Note: the PDK is modified. The flow below ran on IHP SG13G2 with a modified .lib file, in which the cells' delays, pin capacitances and power were randomly rescaled. The results are therefore not those of the original IHP SG13G2. The other PDK files (.lef, .gds, wire RC) are unchanged.

### src/rtl/toggle_period_meter_pkg.sv
// Shared timing constants and state encoding for the toggle period meter
// and its blink-generator counterpart, so both ends agree on the half-period.
package toggle_period_meter_pkg;

    localparam logic [1:0] ST_IDLE    = 2'd0;
    localparam logic [1:0] ST_MEASURE = 2'd1;
    localparam logic [1:0] ST_STALLED = 2'd2;

    localparam int CLK_HZ           = 27_000_000;
    localparam int DEF_EXPECT_HALF  = CLK_HZ / 2;
    localparam int DEF_TOL          = DEF_EXPECT_HALF / 10;
    localparam int DEF_TIMEOUT      = CLK_HZ;

endpackage

### src/rtl/toggle_period_meter_edge_sync.sv
// Multi-flop synchronizer with a history flop; flags both rising and falling
// edges of an asynchronous input. Reusable for buttons and similar inputs.
module edge_sync #(
    parameter int SYNC_STAGES = 2
) (
    input  logic i_clk,
    input  logic i_rst_n,
    input  logic i_async,
    output logic o_level,
    output logic o_edge
);

    logic [SYNC_STAGES-1:0] sync_r;
    logic                   hist_r;

    // Shift the async input through the synchronizer chain and keep one cycle of history
    always_ff @(posedge i_clk or negedge i_rst_n) begin
        if (!i_rst_n) begin
            sync_r <= {SYNC_STAGES{1'b0}};
            hist_r <= 1'b0;
        end else begin
            sync_r <= {sync_r[SYNC_STAGES-2:0], i_async};
            hist_r <= sync_r[SYNC_STAGES-1];
        end
    end

    assign o_level = sync_r[SYNC_STAGES-1];
    assign o_edge  = sync_r[SYNC_STAGES-1] ^ hist_r;

endmodule

### src/rtl/toggle_period_meter.sv
// Measures edge-to-edge interval of a slow toggling input, flags lock against
// an expected half-period and declares a stall when no edge arrives in time.
module toggle_period_meter
    import toggle_period_meter_pkg::*;
#(
    parameter int CNT_W          = 32,
    parameter int SYNC_STAGES    = 2,
    parameter int EXPECT_HALF    = DEF_EXPECT_HALF,
    parameter int TOL            = DEF_TOL,
    parameter int TIMEOUT_CYCLES = DEF_TIMEOUT
) (
    input  logic             i_clk,
    input  logic             i_rst_n,
    input  logic             i_sig,
    output logic [CNT_W-1:0] o_half_period,
    output logic             o_valid,
    output logic             o_locked,
    output logic             o_timeout,
    output logic             o_level
);

    localparam logic [CNT_W-1:0] EXP_C = CNT_W'(EXPECT_HALF);
    localparam logic [CNT_W-1:0] TOL_C = CNT_W'(TOL);
    localparam logic [CNT_W-1:0] TMO_C = CNT_W'(TIMEOUT_CYCLES);
    localparam logic [CNT_W-1:0] ONE_C = CNT_W'(1);

    function automatic logic within_tol(input logic [CNT_W-1:0] val);
        logic [CNT_W-1:0] diff;
        diff = (val >= EXP_C) ? (val - EXP_C) : (EXP_C - val);
        return (diff <= TOL_C);
    endfunction

    logic             sync_level_s;
    logic             edge_s;
    logic [1:0]       state_r;
    logic [CNT_W-1:0] cnt_r;

    edge_sync #(
        .SYNC_STAGES (SYNC_STAGES)
    ) u_edge_sync (
        .i_clk   (i_clk),
        .i_rst_n (i_rst_n),
        .i_async (i_sig),
        .o_level (sync_level_s),
        .o_edge  (edge_s)
    );

    // Interval counter: restarts at 1 on each edge, saturates at the timeout so it never wraps
    always_ff @(posedge i_clk or negedge i_rst_n) begin
        if (!i_rst_n) begin
            cnt_r <= {CNT_W{1'b0}};
        end else if (edge_s) begin
            cnt_r <= ONE_C;
        end else if (cnt_r != TMO_C) begin
            cnt_r <= cnt_r + ONE_C;
        end else begin
            cnt_r <= cnt_r;
        end
    end

    // Measurement state machine and registered outputs; an edge always wins over the timeout
    always_ff @(posedge i_clk or negedge i_rst_n) begin
        if (!i_rst_n) begin
            state_r       <= ST_IDLE;
            o_half_period <= {CNT_W{1'b0}};
            o_valid       <= 1'b0;
            o_locked      <= 1'b0;
            o_timeout     <= 1'b0;
            o_level       <= 1'b0;
        end else begin
            o_level <= sync_level_s;
            o_valid <= 1'b0;
            case (state_r)
                ST_IDLE: begin
                    if (edge_s) begin
                        state_r <= ST_MEASURE;
                    end
                end
                ST_MEASURE: begin
                    if (edge_s) begin
                        o_half_period <= cnt_r;
                        o_valid       <= 1'b1;
                        o_locked      <= within_tol(cnt_r);
                    end else if (cnt_r == TMO_C) begin
                        state_r   <= ST_STALLED;
                        o_timeout <= 1'b1;
                        o_locked  <= 1'b0;
                    end
                end
                ST_STALLED: begin
                    if (edge_s) begin
                        state_r   <= ST_MEASURE;
                        o_timeout <= 1'b0;
                    end
                end
                default: begin
                    state_r   <= ST_IDLE;
                    o_locked  <= 1'b0;
                    o_timeout <= 1'b0;
                end
            endcase
        end
    end

endmodule

### config.mk
export PLATFORM = ihp-sg13g2
export DESIGN_NAME = toggle_period_meter
export DESIGN_NICKNAME = d
export VERILOG_FILES = /design/src/rtl/toggle_period_meter_pkg.sv /design/src/rtl/toggle_period_meter_edge_sync.sv /design/src/rtl/toggle_period_meter.sv
export SDC_FILE = /design/constraint.sdc
export NUM_CORES = 1
export LEC_CHECK = 0
export ABC_AREA = 1
export BUFFER_PORTS_ARGS = -buffer_cell sg13g2_buf_4
export CORE_MARGIN = 35
export CORE_UTILIZATION = 64
export DETAILED_ROUTE_END_ITERATION = 12
export LIB_FILES = /design/modified/sg13g2_stdcell_typ_1p20V_25C.lib
export PLACE_DENSITY = 0.95
export SKIP_LAST_GASP = 1
export SLEW_MARGIN = 20
export SYNTH_ARGS = -nofsm -noshare
export SYNTH_HDL_FRONTEND = slang
export SYNTH_SLANG_ARGS = --single-unit
### constraint.sdc
create_clock -name i_clk -period 6 [get_ports i_clk]
set_clock_uncertainty 0.1 [all_clocks]
set_input_delay 0.3 -clock i_clk [delete_from_list [all_inputs] [get_ports i_clk]]
set_output_delay 0.3 -clock i_clk [all_outputs]
set_load 0.01 [all_outputs]
### ihp-sg13g2_excerpts/config.mk
# From ihp-sg13g2/config.mk (excerpt)
# The design's config.mk overrides what is set with ?=.
export DONT_USE_CELLS += \
sg13g2_lgcp_1 \
sg13g2_sighold \
sg13g2_slgcp_1 \
sg13g2_dfrbp_2
export IO_PLACER_V ?= Metal2
export IO_PLACER_H ?= Metal3
export MIN_ROUTING_LAYER    ?= Metal2
export MAX_ROUTING_LAYER    ?= Metal5
### ihp-sg13g2_excerpts/tech.lef
# From ihp-sg13g2/lef/sg13g2_tech.lef (excerpt)
LAYER Metal2
  TYPE ROUTING ;
  DIRECTION VERTICAL ;
  PITCH 0.48 ;
  WIDTH 0.20 ;
END Metal2
LAYER Metal3
  TYPE ROUTING ;
  DIRECTION HORIZONTAL ;
  PITCH 0.42 ;
  WIDTH 0.20 ;
END Metal3
LAYER Metal4
  TYPE ROUTING ;
  DIRECTION VERTICAL ;
  PITCH 0.48 ;
  WIDTH 0.20 ;
END Metal4
LAYER Metal5
  TYPE ROUTING ;
  DIRECTION HORIZONTAL ;
  PITCH 0.42 ;
  WIDTH 0.20 ;
END Metal5
# From ihp-sg13g2/lef/sg13g2_stdcell.lef (excerpt)
SITE CoreSite
  CLASS CORE ;
  SIZE 0.48 BY 3.78 ;
END CoreSite
### ihp-sg13g2_excerpts/setRC.tcl
# From ihp-sg13g2/setRC.tcl (excerpt)
# Resistance in kohm and capacitance in pF, per um of wire. Final timing uses extracted values instead.
set_layer_rc -layer Metal2 -resistance 2.53519E-03 -capacitance 1.69121E-04
set_layer_rc -layer Metal3 -resistance 1.54329E-03 -capacitance 1.82832E-04
set_layer_rc -layer Metal4 -resistance 6.31424E-04 -capacitance 1.66454E-04
set_layer_rc -layer Metal5 -resistance 6.84051E-04 -capacitance 8.57431E-05
set_wire_rc -signal -resistance 2.07259E-03 -capacitance 1.73072E-04
set_wire_rc -clock -resistance 2.48603E-03 -capacitance 1.44812E-04
### ihp-sg13g2_excerpts/modified/cells.lib
/* modified .lib (not the original values) */
/* An excerpt, not the whole library; the values are the modified ones that the flow read. It holds,
   for a selection of cell families, the type with the most total area after synthesis of the first
   run. It also covers part of the worst setup path after layout of the first run. Some of that
   path's arcs have their delay table, with only the index points near the path's slews and loads.
   The other tables are samples, cut to their first index points. Other cells, attributes and tables
   are omitted. */
/* /design/modified/sg13g2_stdcell_typ_1p20V_25C.lib (modified) */
library (sg13g2_stdcell_typ_1p20V_25C) {
  delay_model : table_lookup;
  capacitive_load_unit (1,pf);
  leakage_power_unit : "1pW";
  time_unit : "1ns";
  voltage_unit : "1V";
  nom_voltage : 1.2;
  power_lut_template (POWER_7x7ds1) {
    variable_1 : input_transition_time;
    variable_2 : total_output_net_capacitance;
  }
  lu_table_template (TIMING_DELAY_7x7ds1) {
    variable_1 : input_net_transition;
    variable_2 : total_output_net_capacitance;
  }
  power_lut_template (passive_POWER_7x1ds1) {
    variable_1 : input_transition_time;
  }
  cell (sg13g2_a21oi_1) {
    area : 9.072;
    cell_leakage_power : 135.083;
    pin (Y) {
      direction : "output";
      function : "!((A1*A2)+B1)";
      timing () {
        related_pin : "A1";
        timing_sense : negative_unate;
        timing_type : combinational;
        cell_rise (TIMING_DELAY_7x7ds1) {
          index_1 ("0.0186, 0.0966, 0.174");
          index_2 ("0.001, 0.0234, 0.039");
          values ( \
            "0.0694271, 0.26448, 0.397729", \
            "0.107519, 0.31252, 0.446396", \
            "0.12837, 0.352909, 0.488489" \
          );
        }
      }
    }
    pin (A1) {
      direction : "input";
      capacitance : 0.0030742;
    }
    pin (A2) {
      direction : "input";
      capacitance : 0.00311048;
    }
    pin (B1) {
      direction : "input";
      capacitance : 0.00293586;
    }
  }
  cell (sg13g2_and2_1) {
    area : 9.072;
    cell_leakage_power : 93.5748;
    pin (X) {
      direction : "output";
      function : "(A*B)";
      timing () {
        related_pin : "A";
        timing_sense : positive_unate;
        timing_type : combinational;
        cell_rise (TIMING_DELAY_7x7ds1) {
          index_1 ("0.0186, 0.0966");
          index_2 ("0.001, 0.0234");
          values ( \
            "0.0749162, 0.152643", \
            "0.111291, 0.190117" \
          );
        }
      }
    }
    pin (A) {
      direction : "input";
      capacitance : 0.00310192;
    }
    pin (B) {
      direction : "input";
      capacitance : 0.00309407;
    }
  }
  cell (sg13g2_buf_1) {
    area : 7.2576;
    cell_leakage_power : 99.2853;
    pin (X) {
      direction : "output";
      function : "A";
      timing () {
        related_pin : "A";
        timing_sense : positive_unate;
        timing_type : combinational;
        cell_rise (TIMING_DELAY_7x7ds1) {
          index_1 ("0.0186, 0.0966, 0.174");
          index_2 ("0.001, 0.0234, 0.039");
          values ( \
            "0.0695813, 0.161441, 0.222447", \
            "0.116164, 0.208919, 0.270025", \
            "0.145303, 0.239091, 0.30008" \
          );
        }
      }
    }
    pin (A) {
      direction : "input";
      capacitance : 0.00294241;
    }
  }
  cell (sg13g2_dfrbpq_1) {
    area : 48.9888;
    cell_leakage_power : 484.99;
    pin (Q) {
      direction : "output";
      function : "IQ";
      timing () {
        related_pin : "CLK";
        timing_sense : non_unate;
        timing_type : rising_edge;
        cell_rise (TIMING_DELAY_7x7ds1) {
          index_1 ("0.0186, 0.0966, 0.174");
          index_2 ("0.0234, 0.039");
          values ( \
            "0.201616, 0.241034", \
            "0.236329, 0.275852", \
            "0.259578, 0.299091" \
          );
        }
      }
    }
    pin (CLK) {
      direction : "input";
      capacitance : 0.00371137;
      internal_power () {
        rise_power (passive_POWER_7x1ds1) {
          index_1 ("0.0186, 0.0966, 0.174");
          values ( \
            "0.0134771, 0.0130058, 0.013038" \
          );
        }
      }
    }
    pin (D) {
      direction : "input";
      capacitance : 0.00190229;
    }
    pin (RESET_B) {
      direction : "input";
      capacitance : 0.00681612;
    }
    ff (IQ,IQN) {
      clear : "RESET_B'";
      clocked_on : "CLK";
      next_state : "D";
    }
  }
  cell (sg13g2_inv_1) {
    area : 5.4432;
    cell_leakage_power : 53.5527;
    pin (Y) {
      direction : "output";
      function : "!(A)";
    }
    pin (A) {
      direction : "input";
      capacitance : 0.00306817;
    }
  }
  cell (sg13g2_inv_2) {
    area : 7.2576;
    pin (Y) {
      direction : "output";
      function : "!(A)";
      timing () {
        related_pin : "A";
        timing_sense : negative_unate;
        timing_type : combinational;
        cell_fall (TIMING_DELAY_7x7ds1) {
          index_1 ("0.0966, 0.174");
          index_2 ("0.001, 0.0468, 0.078");
          values ( \
            "0.0297697, 0.102007, 0.134885", \
            "0.0373771, 0.131535, 0.170182" \
          );
        }
      }
    }
    pin (A) {
      direction : "input";
      capacitance : 0.00607212;
    }
  }
  cell (sg13g2_mux2_1) {
    area : 18.144;
    cell_leakage_power : 310.387;
    pin (X) {
      direction : "output";
      function : "(!S*A0)+(S*A1)";
      timing () {
        related_pin : "A0";
        timing_sense : positive_unate;
        timing_type : combinational;
        cell_rise (TIMING_DELAY_7x7ds1) {
          index_1 ("0.0186, 0.0966, 0.174");
          index_2 ("0.001, 0.0234, 0.039");
          values ( \
            "0.104202, 0.197346, 0.255893", \
            "0.151042, 0.244625, 0.3033", \
            "0.182917, 0.277677, 0.336541" \
          );
        }
      }
    }
    pin (A0) {
      direction : "input";
      capacitance : 0.00339227;
    }
    pin (A1) {
      direction : "input";
      capacitance : 0.00351922;
    }
    pin (S) {
      direction : "input";
      capacitance : 0.00616138;
    }
  }
  cell (sg13g2_nand2_1) {
    area : 7.2576;
    cell_leakage_power : 63.3716;
    pin (Y) {
      direction : "output";
      function : "!(A*B)";
      internal_power () {
        related_pin : "B";
        rise_power (POWER_7x7ds1) {
          index_1 ("0.0186, 0.0966, 0.174");
          index_2 ("0.001, 0.0234");
          values ( \
            "0.00255114, 0.0027441", \
            "0.00235163, 0.00256606", \
            "0.00250378, 0.00248541" \
          );
        }
      }
    }
    pin (A) {
      direction : "input";
      capacitance : 0.00279935;
    }
    pin (B) {
      direction : "input";
      capacitance : 0.00288878;
    }
  }
  cell (sg13g2_nand3_1) {
    area : 9.072;
    pin (Y) {
      direction : "output";
      function : "!(A*B*C)";
      timing () {
        related_pin : "A";
        timing_sense : negative_unate;
        timing_type : combinational;
        cell_fall (TIMING_DELAY_7x7ds1) {
          index_1 ("0.0186, 0.0966, 0.174, 0.3294, 0.6408");
          index_2 ("0.001, 0.0234, 0.039, 0.0648");
          values ( \
            "0.0654551, 0.268562, 0.407226, 0.6361", \
            "0.103437, 0.323451, 0.462904, 0.692324", \
            "0.127593, 0.37597, 0.518183, 0.748032", \
            "0.161138, 0.463698, 0.620025, 0.85803", \
            "0.209864, 0.598517, 0.78562, 1.05572" \
          );
        }
      }
    }
    pin (A) {
      direction : "input";
      capacitance : 0.00279338;
    }
    pin (B) {
      direction : "input";
      capacitance : 0.00291921;
    }
    pin (C) {
      direction : "input";
      capacitance : 0.00288979;
    }
  }
  cell (sg13g2_nor2_1) {
    area : 7.2576;
    cell_leakage_power : 83.7527;
    pin (Y) {
      direction : "output";
      function : "!(A+B)";
    }
    pin (A) {
      direction : "input";
      capacitance : 0.00304068;
    }
    pin (B) {
      direction : "input";
      capacitance : 0.00291906;
    }
  }
  cell (sg13g2_nor2_2) {
    area : 10.8864;
    pin (Y) {
      direction : "output";
      function : "!(A+B)";
      timing () {
        related_pin : "A";
        timing_sense : negative_unate;
        timing_type : combinational;
        cell_rise (TIMING_DELAY_7x7ds1) {
          index_1 ("0.0186, 0.0966");
          index_2 ("0.001, 0.0234");
          values ( \
            "0.0622435, 0.167801", \
            "0.0991104, 0.216299" \
          );
        }
      }
    }
    pin (A) {
      direction : "input";
      capacitance : 0.00580332;
    }
    pin (B) {
      direction : "input";
      capacitance : 0.00560432;
    }
  }
  cell (sg13g2_o21ai_1) {
    area : 9.072;
    cell_leakage_power : 120.308;
    pin (Y) {
      direction : "output";
      function : "!((A1+A2)*B1)";
      timing () {
        related_pin : "A1";
        timing_sense : negative_unate;
        timing_type : combinational;
        cell_rise (TIMING_DELAY_7x7ds1) {
          index_1 ("0.0186, 0.0966");
          index_2 ("0.001, 0.0234");
          values ( \
            "0.0594889, 0.199028", \
            "0.08486, 0.227868" \
          );
        }
      }
      internal_power () {
        related_pin : "B1";
        rise_power (POWER_7x7ds1) {
          index_1 ("0.0186, 0.0966, 0.174");
          index_2 ("0.001, 0.0234");
          values ( \
            "0.00229577, 0.00299195", \
            "0.00208786, 0.002672", \
            "0.00228886, 0.0024759" \
          );
        }
      }
    }
    pin (A1) {
      direction : "input";
      capacitance : 0.00455159;
    }
    pin (A2) {
      direction : "input";
      capacitance : 0.00450981;
    }
    pin (B1) {
      direction : "input";
      capacitance : 0.004333;
    }
  }
  cell (sg13g2_or3_1) {
    area : 12.7008;
    cell_leakage_power : 165.815;
    pin (X) {
      direction : "output";
      function : "(A+B+C)";
      timing () {
        related_pin : "A";
        timing_sense : positive_unate;
        timing_type : combinational;
        cell_rise (TIMING_DELAY_7x7ds1) {
          index_1 ("0.0186, 0.0966");
          index_2 ("0.001, 0.0234");
          values ( \
            "0.0645564, 0.132197", \
            "0.105442, 0.173477" \
          );
        }
      }
    }
    pin (A) {
      direction : "input";
      capacitance : 0.0035541;
    }
    pin (B) {
      direction : "input";
      capacitance : 0.00346285;
    }
    pin (C) {
      direction : "input";
      capacitance : 0.00329222;
    }
  }
  cell (sg13g2_xnor2_1) {
    area : 14.5152;
    cell_leakage_power : 171.395;
    pin (Y) {
      direction : "output";
      function : "!(A^B)";
      timing () {
        related_pin : "A";
        timing_sense : non_unate;
        timing_type : combinational;
        cell_rise (TIMING_DELAY_7x7ds1) {
          index_1 ("0.0186, 0.0966, 0.174");
          index_2 ("0.001, 0.0234");
          values ( \
            "0.0902975, 0.309449", \
            "0.136017, 0.362848", \
            "0.164418, 0.408969" \
          );
        }
      }
    }
    pin (A) {
      direction : "input";
      capacitance : 0.00635262;
    }
    pin (B) {
      direction : "input";
      capacitance : 0.00574979;
    }
  }
}
# results with the modified .lib
Word-level counts from Yosys, hierarchy flattened

Cells that the tools add are included.

Bits in registers: 72
Bits of input ports: 3
Output and inout bits: 36
Logic and storage cells: 48

Add/sub/neg operators: 3
Order comparisons: 2
Equality and inequality tests: 9
Mux-type cells: 16
Bitwise gates (word level): 3
Reduce and logical (&&, ||, !) cells: 7

Operators by type and width:

| cell                     | count |
|---|---|
| $mux W32                 | 3 |
| $add A32 B1 Y32 const B  | 1 |
| $eq A32 B25 Y1 const B   | 1 |
| $ge A32 B24 Y1 const B   | 1 |
| $le A32 B21 Y1 const B   | 1 |
| $ne A32 B25 Y1 const B   | 1 |
| $sub A24 B32 Y32 const A | 1 |
| $sub A32 B24 Y32 const B | 1 |
| $mux W1                  | 7 |
| $mux W2                  | 3 |
| $ne A2 B2 Y1 const B     | 3 |
| $pmux W2 S2              | 1 |
| $reduce_and A2 Y1        | 2 |
| $reduce_and A4 Y1        | 1 |
| $ne A3 B3 Y1 const B     | 1 |
| $pmux W1 S3              | 1 |
| $reduce_and A3 Y1        | 1 |
| $eq A2 B1 Y1 const B     | 1 |
| $eq A2 B2 Y1 const B     | 1 |
| $logic_not A2 Y1         | 1 |
| $ne A2 B1 Y1 const B     | 1 |
| $not A1 Y1               | 2 |
| $pmux W1 S2              | 1 |
| $reduce_bool A2 Y1       | 1 |
| 2 further kinds          | 2 |

Logic depth before layout (Yosys ltp)

Gate-level depths: netlist of the first run.

Depth after elaboration: 5
Mapped depth: 21
Mapped depth without buffers: 20

Cells and area by module

Synthesis of the first run repeated with hierarchy kept, for this count alone.

Cells, all modules: 537
Area total of the unflattened synthesis: 7390.0 um2

Modules (own cells, without submodules):

| module              | times used | cells each | area an instance (um2) |
|---|---|---|---|
| toggle_period_meter | 1          | 529        | 7195.9 |
| edge_sync           | 1          | 8          | 194.1 |

Worst setup path after synthesis of the first run

OpenSTA, ideal clock, no wires.

Kind: register to register
Start point: register cnt_r[0]
End point: register cnt_r[31]
Setup time: 0.116 ns
Arrival: 2.269 ns
Data required time: 5.784 ns
Setup slack: 3.514 ns
Stages on the path, launching flop included: 22
Buffers on the path: 1
Cell sequence: dfrbpq_1 > nand2_2 > inv_2 > nand2_2 > nor2_2 > nand2_2 > nor2_2 > inv_2 > nor2_2 > inv_4 > nor2_2 > nand2_2 > inv_2 > nand2_2 > inv_4 > nand3_1 > buf_4 > nor2_2 > nand3_1 > nand2_1 > inv_1 > nor2_2

Longest elaborated chain between the ends: 3
Elaborated cells on any way between the ends: 5
Classes of those cells: add/sub (1); eq/ne (1); mux (2); reduce/logical (1)

Ends and longest elaborated chain:

| element                | line                      | text |
|---|---|---|
| from (decl)            | toggle_period_meter.sv:36 | `logic [CNT_W-1:0] cnt_r;` |
| from (signal assigned) | toggle_period_meter.sv:51 | `cnt_r <= {CNT_W{1'b0}};` |
| from (signal assigned) | toggle_period_meter.sv:55 | `cnt_r <= cnt_r + ONE_C;` |
| from (signal assigned) | toggle_period_meter.sv:57 | `cnt_r <= cnt_r;` |
| $add A32 B1 Y32        | toggle_period_meter.sv:55 |  |
| $mux W32               | toggle_period_meter.sv:54 | `end else if (cnt_r != TMO_C) begin` |
| $mux W32               | toggle_period_meter.sv:52 | `end else if (edge_s) begin` |

Several ways; a longest one is shown, not always the timed one. The select of a mux whose other input is x is not followed.
A chain may end at the register's enable or synchronous reset.

Worst setup path after layout of the first run

Ends and elaborated chain as after synthesis.

Cells and area after synthesis of the first run, for the excerpt's cell types

Instances and area:

| library cell     | count | total area (um2) |
|---|---|---|
| dfrbpq_1         | 72    | 3527.2 |
| o21ai_1          | 90    | 816.5 |
| nand2_1          | 97    | 704.0 |
| inv_1            | 83    | 451.8 |
| nand3_1          | 30    | 272.2 |
| nor2_1           | 21    | 152.4 |
| a21oi_1          | 15    | 136.1 |
| buf_1            | 12    | 87.1 |
| nor2_2           | 6     | 65.3 |
| xnor2_1          | 4     | 58.1 |
| mux2_1           | 3     | 54.4 |
| and2_1           | 4     | 36.3 |
| inv_2            | 4     | 29.0 |
| or3_1            | 2     | 25.4 |
| other types (13) | 56    | 589.6 |
| all cells        | 499   | 7005.4 |

Worst setup path after layout of the first run, arc by arc

Loads are pin plus wire capacitance. Wire resistance can move a delay away from a plain table lookup.

Kind: register to register
Clock arrival at the launching flip-flop: 0.5521 ns

Arcs:

| library cell | pins     | transitions  | input wire delay (ns) | input transition (ns) | load (pF) | arc delay (ns) |
|---|---|---|---|---|---|---|
| dfrbpq_1     | CLK -> Q | rise -> rise | 0.0000                | 0.0563                | 0.0281    | 0.2298 |
| nand2_2      | B -> Y   | rise -> fall | 0.0006                | 0.1089                | 0.0164    | 0.1465 |
| inv_2        | A -> Y   | fall -> rise | 0.0002                | 0.0991                | 0.0167    | 0.0573 |
| nand2_2      | A -> Y   | rise -> fall | 0.0004                | 0.0465                | 0.0177    | 0.1111 |
| nor2_2       | B -> Y   | fall -> rise | 0.0002                | 0.1002                | 0.0151    | 0.1642 |
| nand2_2      | A -> Y   | rise -> fall | 0.0003                | 0.1398                | 0.0303    | 0.2103 |
| nor2_2       | B -> Y   | fall -> rise | 0.0004                | 0.1770                | 0.0077    | 0.1462 |
| inv_2        | A -> Y   | rise -> fall | 0.0001                | 0.1166                | 0.0131    | 0.0524 |
| nor2_2       | B -> Y   | fall -> rise | 0.0000                | 0.0360                | 0.0424    | 0.2566 |
| inv_4        | A -> Y   | rise -> fall | 0.0006                | 0.2955                | 0.0204    | 0.0676 |
| nor2_2       | B -> Y   | fall -> rise | 0.0001                | 0.0510                | 0.0128    | 0.1240 |
| nand2_2      | A -> Y   | rise -> fall | 0.0001                | 0.1389                | 0.0141    | 0.1393 |
| inv_2        | A -> Y   | fall -> rise | 0.0002                | 0.1109                | 0.0130    | 0.0526 |
| nand2_2      | A -> Y   | rise -> fall | 0.0001                | 0.0416                | 0.0184    | 0.1110 |
| inv_4        | A -> Y   | fall -> rise | 0.0003                | 0.1477                | 0.0142    | 0.0450 |
| nand3_1      | A -> Y   | rise -> fall | 0.0001                | 0.0364                | 0.0305    | 0.3440 |
| nor2_2       | B -> Y   | fall -> rise | 0.0003                | 0.3965                | 0.0153    | 0.2663 |
| nand3_1      | A -> Y   | rise -> fall | 0.0002                | 0.2245                | 0.0141    | 0.2943 |
| nand2_1      | A -> Y   | fall -> rise | 0.0000                | 0.2488                | 0.0051    | 0.1250 |
| inv_1        | A -> Y   | rise -> fall | 0.0001                | 0.1025                | 0.0079    | 0.0567 |
| nor2_2       | A -> Y   | fall -> rise | 0.0001                | 0.0390                | 0.0060    | 0.0962 |

Arrival: 3.6528 ns
Data required time: 6.3354 ns
Setup slack: 2.6827 ns

# results with the modified .lib
==> flow_metrics.env, run 1 <==
export IMPL_outcome="finished with violations"
export IMPL_violations="fanout limit"
export IMPL_crit_top_cell="nor2_2"
export IMPL_ys_top_cells_by_count="97 x nand2_1, 90 x o21ai_1, 83 x inv_1"
export IMPL_overflow=0
export IMPL_gp_congestion=0.5116
export IMPL_rows=26
export IMPL_cts_hold_buffers_added=2
export IMPL_crit_arrival_ns=3.65
export IMPL_cts_resized=0
export IMPL_io_pins=39
export IMPL_ys_ff_latch=72
export IMPL_clock_sinks=72
export IMPL_syn_area_per_cell_um2=14.04
export IMPL_p_switching_uw=245.5
export IMPL_tap_cells=0
export IMPL_crit_family="simple AND/OR/NAND/NOR gates"
export IMPL_cts_tree="done"
export IMPL_layout_drive_gt1_share=0.1386
export IMPL_relSlewSlack=0.7157
export IMPL_crit_required_ns=6.34
export IMPL_wl_per_cell_um=25.06
export IMPL_vias_per_cell=6.542
export IMPL_worstPathMaxFanout=8
export IMPL_clkTransAtPathRegs_ns=0.06
export IMPL_syn_to_final_growth_pct=16.21
export IMPL_min_path_type="reg2reg"
export IMPL_holdPathStages=0
export IMPL_cp_start_kind="flop"
export IMPL_switching_share=0.1894
export IMPL_yosysWarnings=1
export IMPL_fp_dieW_um=174.6
export IMPL_clock_latency_ns=0.56
export IMPL_dp_hpwl_um=11140
export IMPL_critical_path_class="reg2reg"
export IMPL_io_buffers=38
export IMPL_nets=574
export IMPL_vdd_drop_max_mv=2.633
export IMPL_cpPeakStageDelay_ns=0.34
export IMPL_p_int_uw=1051
export IMPL_ff2ff_path_depth=20
export IMPL_synth_top_area_share=0.5035
export IMPL_antenna_found_initial=0
export IMPL_clk_path_buf_depth=2
export IMPL_grt_first_pass_wirelength_um=23160
export IMPL_hold_viol=0
export IMPL_synth_most_common_cell="nand2_1"
export IMPL_vias=3775
export IMPL_syn_instance_count=499
export IMPL_core_um2=10240
export IMPL_fin_crit_sh=0.5529
export IMPL_combPwrFrac=0.089
export IMPL_drtIter0Drc=211
export IMPL_maxCapViolations=0
export IMPL_p_clk_frac=0.266
export IMPL_die_area_um2=30490
export IMPL_fin_crit_ns=3.317
export IMPL_power_density_nw_per_um2=159.2
export IMPL_p_seq_frac=0.645
export IMPL_post_route_drc_count=0
export IMPL_diodes=0
export IMPL_rsz0062_at_grt="false"
export IMPL_crit_chain="nand2_2 > inv_2 > nand2_2 > nor2_2 > nand2_2 > nor2_2 > inv_2 > nor2_2 > inv_4 > nor2_2 > nand2_2 > inv_2 > nand2_2 > inv_4 > nand3_1 > nor2_2 > nand3_1 > nand2_1 > inv_1 > nor2_2"
export IMPL_crit_buf_inv=6
export IMPL_yosysTopAreaCell="dfrbpq_1"
export IMPL_yosys_top_cells_area="dfrbpq_1 50%, o21ai_1 12%, nand2_1 10%"
export IMPL_syn_nets=502
export IMPL_fp_dieH_um=174.6
export IMPL_h_tree_depth=4
export IMPL_grt_max_degree=17
export IMPL_worst_setup_path_end_kind="flop"
export IMPL_slowest_stage="nand3_1"
export IMPL_leakagePower_uw=0.1633
export IMPL_utilization=0.7953
export IMPL_fin_tns_setup_ns=0
export IMPL_fanout_violations=1
export IMPL_path_depth=20
export IMPL_maxSlewViolCount=0
export IMPL_tightest_slew_ns=0.7130
export IMPL_synthFlopType="dfrbpq_1"
export IMPL_final_fill_count=401
export IMPL_grt_pass1_vias=3572
export IMPL_yosysSeqAreaShare=0.5035
export IMPL_wl_um=14460
export IMPL_postRouteAntennaNets=0
export IMPL_setup_violations=0
export IMPL_cts_root_buffer="buf_4"
export IMPL_start_util=0.6843
export IMPL_grt_usage=0.06422
export IMPL_post_cts_setup_buffers=0
export IMPL_max_freq_ghz=0.3014
export IMPL_synth_distinct_cells=27
export IMPL_netlist_area_um2=7005
export IMPL_drtPass1Iterations=4
export IMPL_cts_inserted_buffers=17
## metrics by stage
| step | setup WS (ns) | total power [µW] | area [µm²] | hold slack, ns | cells |
|---|---|---|---|---|---|
| floorplan | 3.514 | 916.4 | 7005 | 0.06809 | 499 |
| global placement | 3.206 | 956.5 | 7644 | 0.06854 | 550 |
| CTS | 2.794 | 1301 | 8141 | 0.08564 | 577 |
| detailed placement | 2.856 | 963.3 | 7644 | 0.07066 | 550 |
| global route | 2.487 | 1335 | 8141 | 0.09177 | 577 |
| finish | 2.683 | 1296 | 8141 | 0.08829 | 577 |
## power by group through the flow
| stage | clock network [µW] | logic (µW) | registers (µW) |
|---|---|---|---|
| final | 345 | 115 | 836 |
| after detailed placement | 0 | 113 | 850 |
| after global routing | 371 | 127 | 837 |
| after CTS | 350 | 115 | 836 |
| after global placement | 0 | 108 | 849 |
| after floorplan | 0 | 66.6 | 850 |
## sequential cells by signal, indices dropped and copies added (netlist names)
name and flops:
cnt_r 32, state_r 2, o_timeout 1, o_valid 1, o_half_period 32, o_level 1, u_edge_sync.sync_r 2, o_locked 1
## layer usage
layer,GRT usage,routed length (µm)
Metal5,0,59
Metal4,0.003552,1218
Metal3,0.09780,5969
Metal2,0.1622,7210
## kinds of logic after synthesis
family | synth area share
muxes | 0.007770
AOI/OAI and AO/OA | 0.1471
xor gates and xnor gates | 0.008288
and+or+nand+nor | 0.2471
DFF | 0.5035
buffers and inverters | 0.08625
## final cells by class
| cell class | instances | area [µm²] | area share |
|---|---|---|---|
| sequential | 72 | 3527 | 0.4333 |
| multi-input combinational | 325 | 2874 | 0.3530 |
| timing repair buffer | 66 | 772.9 | 0.09494 |
| inverter | 89 | 502.6 | 0.06173 |
| clock buffer | 25 | 464.5 | 0.05705 |
## placed cells by master (no fill, tap or decap), types with 15 or more instances in the layout
master / n
nand2_1: 97
o21ai_1: 90
inv_1: 83
dfrbpq_1: 72
buf_4: 39
nand3_1: 30
buf_1: 26
nor2_1: 21
buf_8: 16
a21oi_1: 15
## worst paths after layout
kind	slack [ns]	to	from
worst max register to register	2.68	cnt_r[31]	cnt_r[0]
min in group asynchronous	0.40	o_half_period[29]	i_rst_n
worst min-delay path	0.09	u_edge_sync.sync_r[1]	u_edge_sync.sync_r[0]
max in group asynchronous	3.73	o_half_period[6]	i_rst_n
worst max-delay path	2.68	cnt_r[31]	cnt_r[0]
worst min register to register	0.09	u_edge_sync.sync_r[1]	u_edge_sync.sync_r[0]
Note: power is estimated with default switching activity, not from simulation.
==> inputs of run 2 (changes only) <==
Settings changed: CORE_UTILIZATION 64 to 53, PLACE_DENSITY 0.95 to 0.85.
Clock period 6 ns to 2.7 ns, I/O delays scaled along.
# results with the modified .lib
==> run 2 against run 1 <==
Compared with the run above:
- the flow still finishes with violations (fanout limit)
- count of clock-buffer cells in the layout unchanged
- die area up 12%
- combinational power rose by 130%
- maximum frequency rose by 28%
- cell count is 4.5% higher
- via count rose by 1.1%
- first-iteration DRC count is 17% higher
- critical path depth fell by 2
- register-to-register slack lost 2.6 ns
- wire length increased by 1.6%
- critical endpoint unchanged
==> flow_metrics.env, run 2 (same netlist as run 1, synthesis figures left out) <==
export IMPL_instances_no_fill=603
export IMPL_r2r_slack_ns=0.10
export IMPL_rsz0062_at_grt="true"
export IMPL_final_common_cell="nand2_1"
export IMPL_clk_path_buf_depth=2
export IMPL_overflow=0
export IMPL_largestRegisters="cnt_r: 32 flops, o_half_period: 32 flops"
export IMPL_cts_inserted_buffers=17
export IMPL_crit_family="simple AND/OR/NAND/NOR gates"
export IMPL_start_util=0.5571
export IMPL_wl_per_cell_um=24.35
export IMPL_layout_drive_gt1_share=0.1459
export IMPL_rows=29
export IMPL_postRouteAntennaNets=0
export IMPL_crit_top_cell="nor2_2"
export IMPL_crit_chain="nand2_1 > inv_1 > nand2_2 > nor2_2 > inv_2 > nor2_2 > inv_4 > nor2_2 > nand2_2 > inv_2 > nand2_2 > inv_4 > nand3_1 > nor2_2 > nand3_1 > nand2_1 > inv_1 > nor2_2"
export IMPL_crit_required_ns=3.04
export IMPL_io_buffers=38
export IMPL_maxCapViolations=0
export IMPL_relSlewSlack=0.8310
export IMPL_wl_um=14680
export IMPL_power_density_nw_per_um2=345.3
export IMPL_fin_crit_sh=0.9619
export IMPL_hold_viol=0
export IMPL_vias=3815
export IMPL_wl_metal2_um=7406
export IMPL_vias_per_cell=6.327
export IMPL_outcome="finished with violations"
export IMPL_cp_start_kind="flop"
export IMPL_crit_arrival_ns=2.94
export IMPL_fin_tns_setup_ns=0
export IMPL_violations="fanout limit"
export IMPL_post_route_drc_count=0
export IMPL_dr_wl_metal4_um=926
export IMPL_antenna_found_initial=0
export IMPL_die_area_um2=34210
export IMPL_dp_hpwl_um=11380
export IMPL_grt_first_pass_wirelength_um=23030
export IMPL_fp_dieH_um=185.0
export IMPL_worstPathMaxFanout=6
export IMPL_setup_violations=0
export IMPL_final_cell_mix="95 x nand2_1, 90 x o21ai_1, 83 x inv_1, 70 x dfrbpq_1, 51 x buf_1"
export IMPL_critical_path_class="reg2reg"
export IMPL_io_pins=39
export IMPL_vdd_drop_max_mv=4.916
export IMPL_wl_metal3_um=6258
export IMPL_leakagePower_uw=0.2650
export IMPL_max_freq_ghz=0.3851
export IMPL_nets=600
export IMPL_tap_cells=0
export IMPL_grt_max_degree=17
export IMPL_clock_sinks=72
export IMPL_fanout_violations=1
export IMPL_slowest_stage="nand3_1"
export IMPL_core_um2=12580
export IMPL_syn_to_final_growth_pct=19.22
export IMPL_cts_tree="done"
export IMPL_crit_buf_inv=6
export IMPL_fp_dieW_um=185.0
export IMPL_min_path_type="in2async"
export IMPL_fin_crit_ns=2.597
export IMPL_tightest_slew_ns=0.4237
export IMPL_hold_ws_ns=0.01220
export IMPL_gp_congestion=0.4966
export IMPL_diodes=0
export IMPL_maxSlewViolCount=0
export IMPL_cpPeakStageDelay_ns=0.26
export IMPL_cts_root_buffer="buf_4"
export IMPL_drtPass1Iterations=4
export IMPL_p_total_uw=2884
export IMPL_grt_usage=0.05734
export IMPL_grt_pass1_vias=3762
export IMPL_clkTransAtPathRegs_ns=0.06
export IMPL_clock_latency_ns=0.55
export IMPL_place_inst=568
export IMPL_utilization=0.6641
export IMPL_h_tree_depth=4
export IMPL_worst_setup_path_end_kind="flop"
export IMPL_drtIter0Drc=247
## run 2: worst reg2reg max path, delay by kind of cell (launching register included)
family	cells	stage delay [ns]
flip-flops	1	0.19
AND/OR/NAND/NOR	12	1.80
buffers and inverters	6	0.41
## run 2: layer usage
layer	up-vias	global-route usage	part of all wire
Metal5	-	0	0.0063
Metal4	10	0.0006430	0.063
Metal3	195	0.09134	0.43
Metal2	1717	0.1427	0.50
Metal1	1893	-	-
## run 2: path summary, 6_finish.rpt
| check | start | to | cells after the start |
|---|---|---|---|
| min reg2reg | u_edge_sync.sync_r[0] | u_edge_sync.sync_r[1] | 0 |
| min | i_rst_n | cnt_r[26] | 2 |
| max in group asynchronous | i_rst_n | cnt_r[8] | 3 |
| min in group i_clk | u_edge_sync.sync_r[0] | u_edge_sync.sync_r[1] | 0 |
| max reg2reg | cnt_r[5] | cnt_r[31] | 18 |
| max | cnt_r[5] | cnt_r[31] | 18 |
## run 2: power breakdown
part | internal [µW] | switching, µW
registers | 1830 | 23.9
clock network | 414 | 354
logic | 90.9 | 168
total | 2340 | 546
## run 2: stage by stage
stage          setup slack (ns)  area (µm²)
6_report                 0.1030        8352
5_1_grt                -0.09914        8352
4_1_cts                  0.1291        8265
3_5_place_dp             0.1440        7784
3_3_place_gp             0.3098        7784
2_1_floorplan            0.2144        7005
## run 2: cell type report
cell class	count	area (µm²)
sequential	72	3531
timing repair buffer	92	961.6
multi-input combinational	325	2892
clock buffer	25	464.5
fill	596	4224
inverter	89	502.6
## run 2: what timing repair did
action	4_1_cts	5_1_grt
resized for setup	0	6
hold buffers	1	0
setup endpoints to repair	0	4
setup buffers	0	9
hold endpoints to repair	1	0
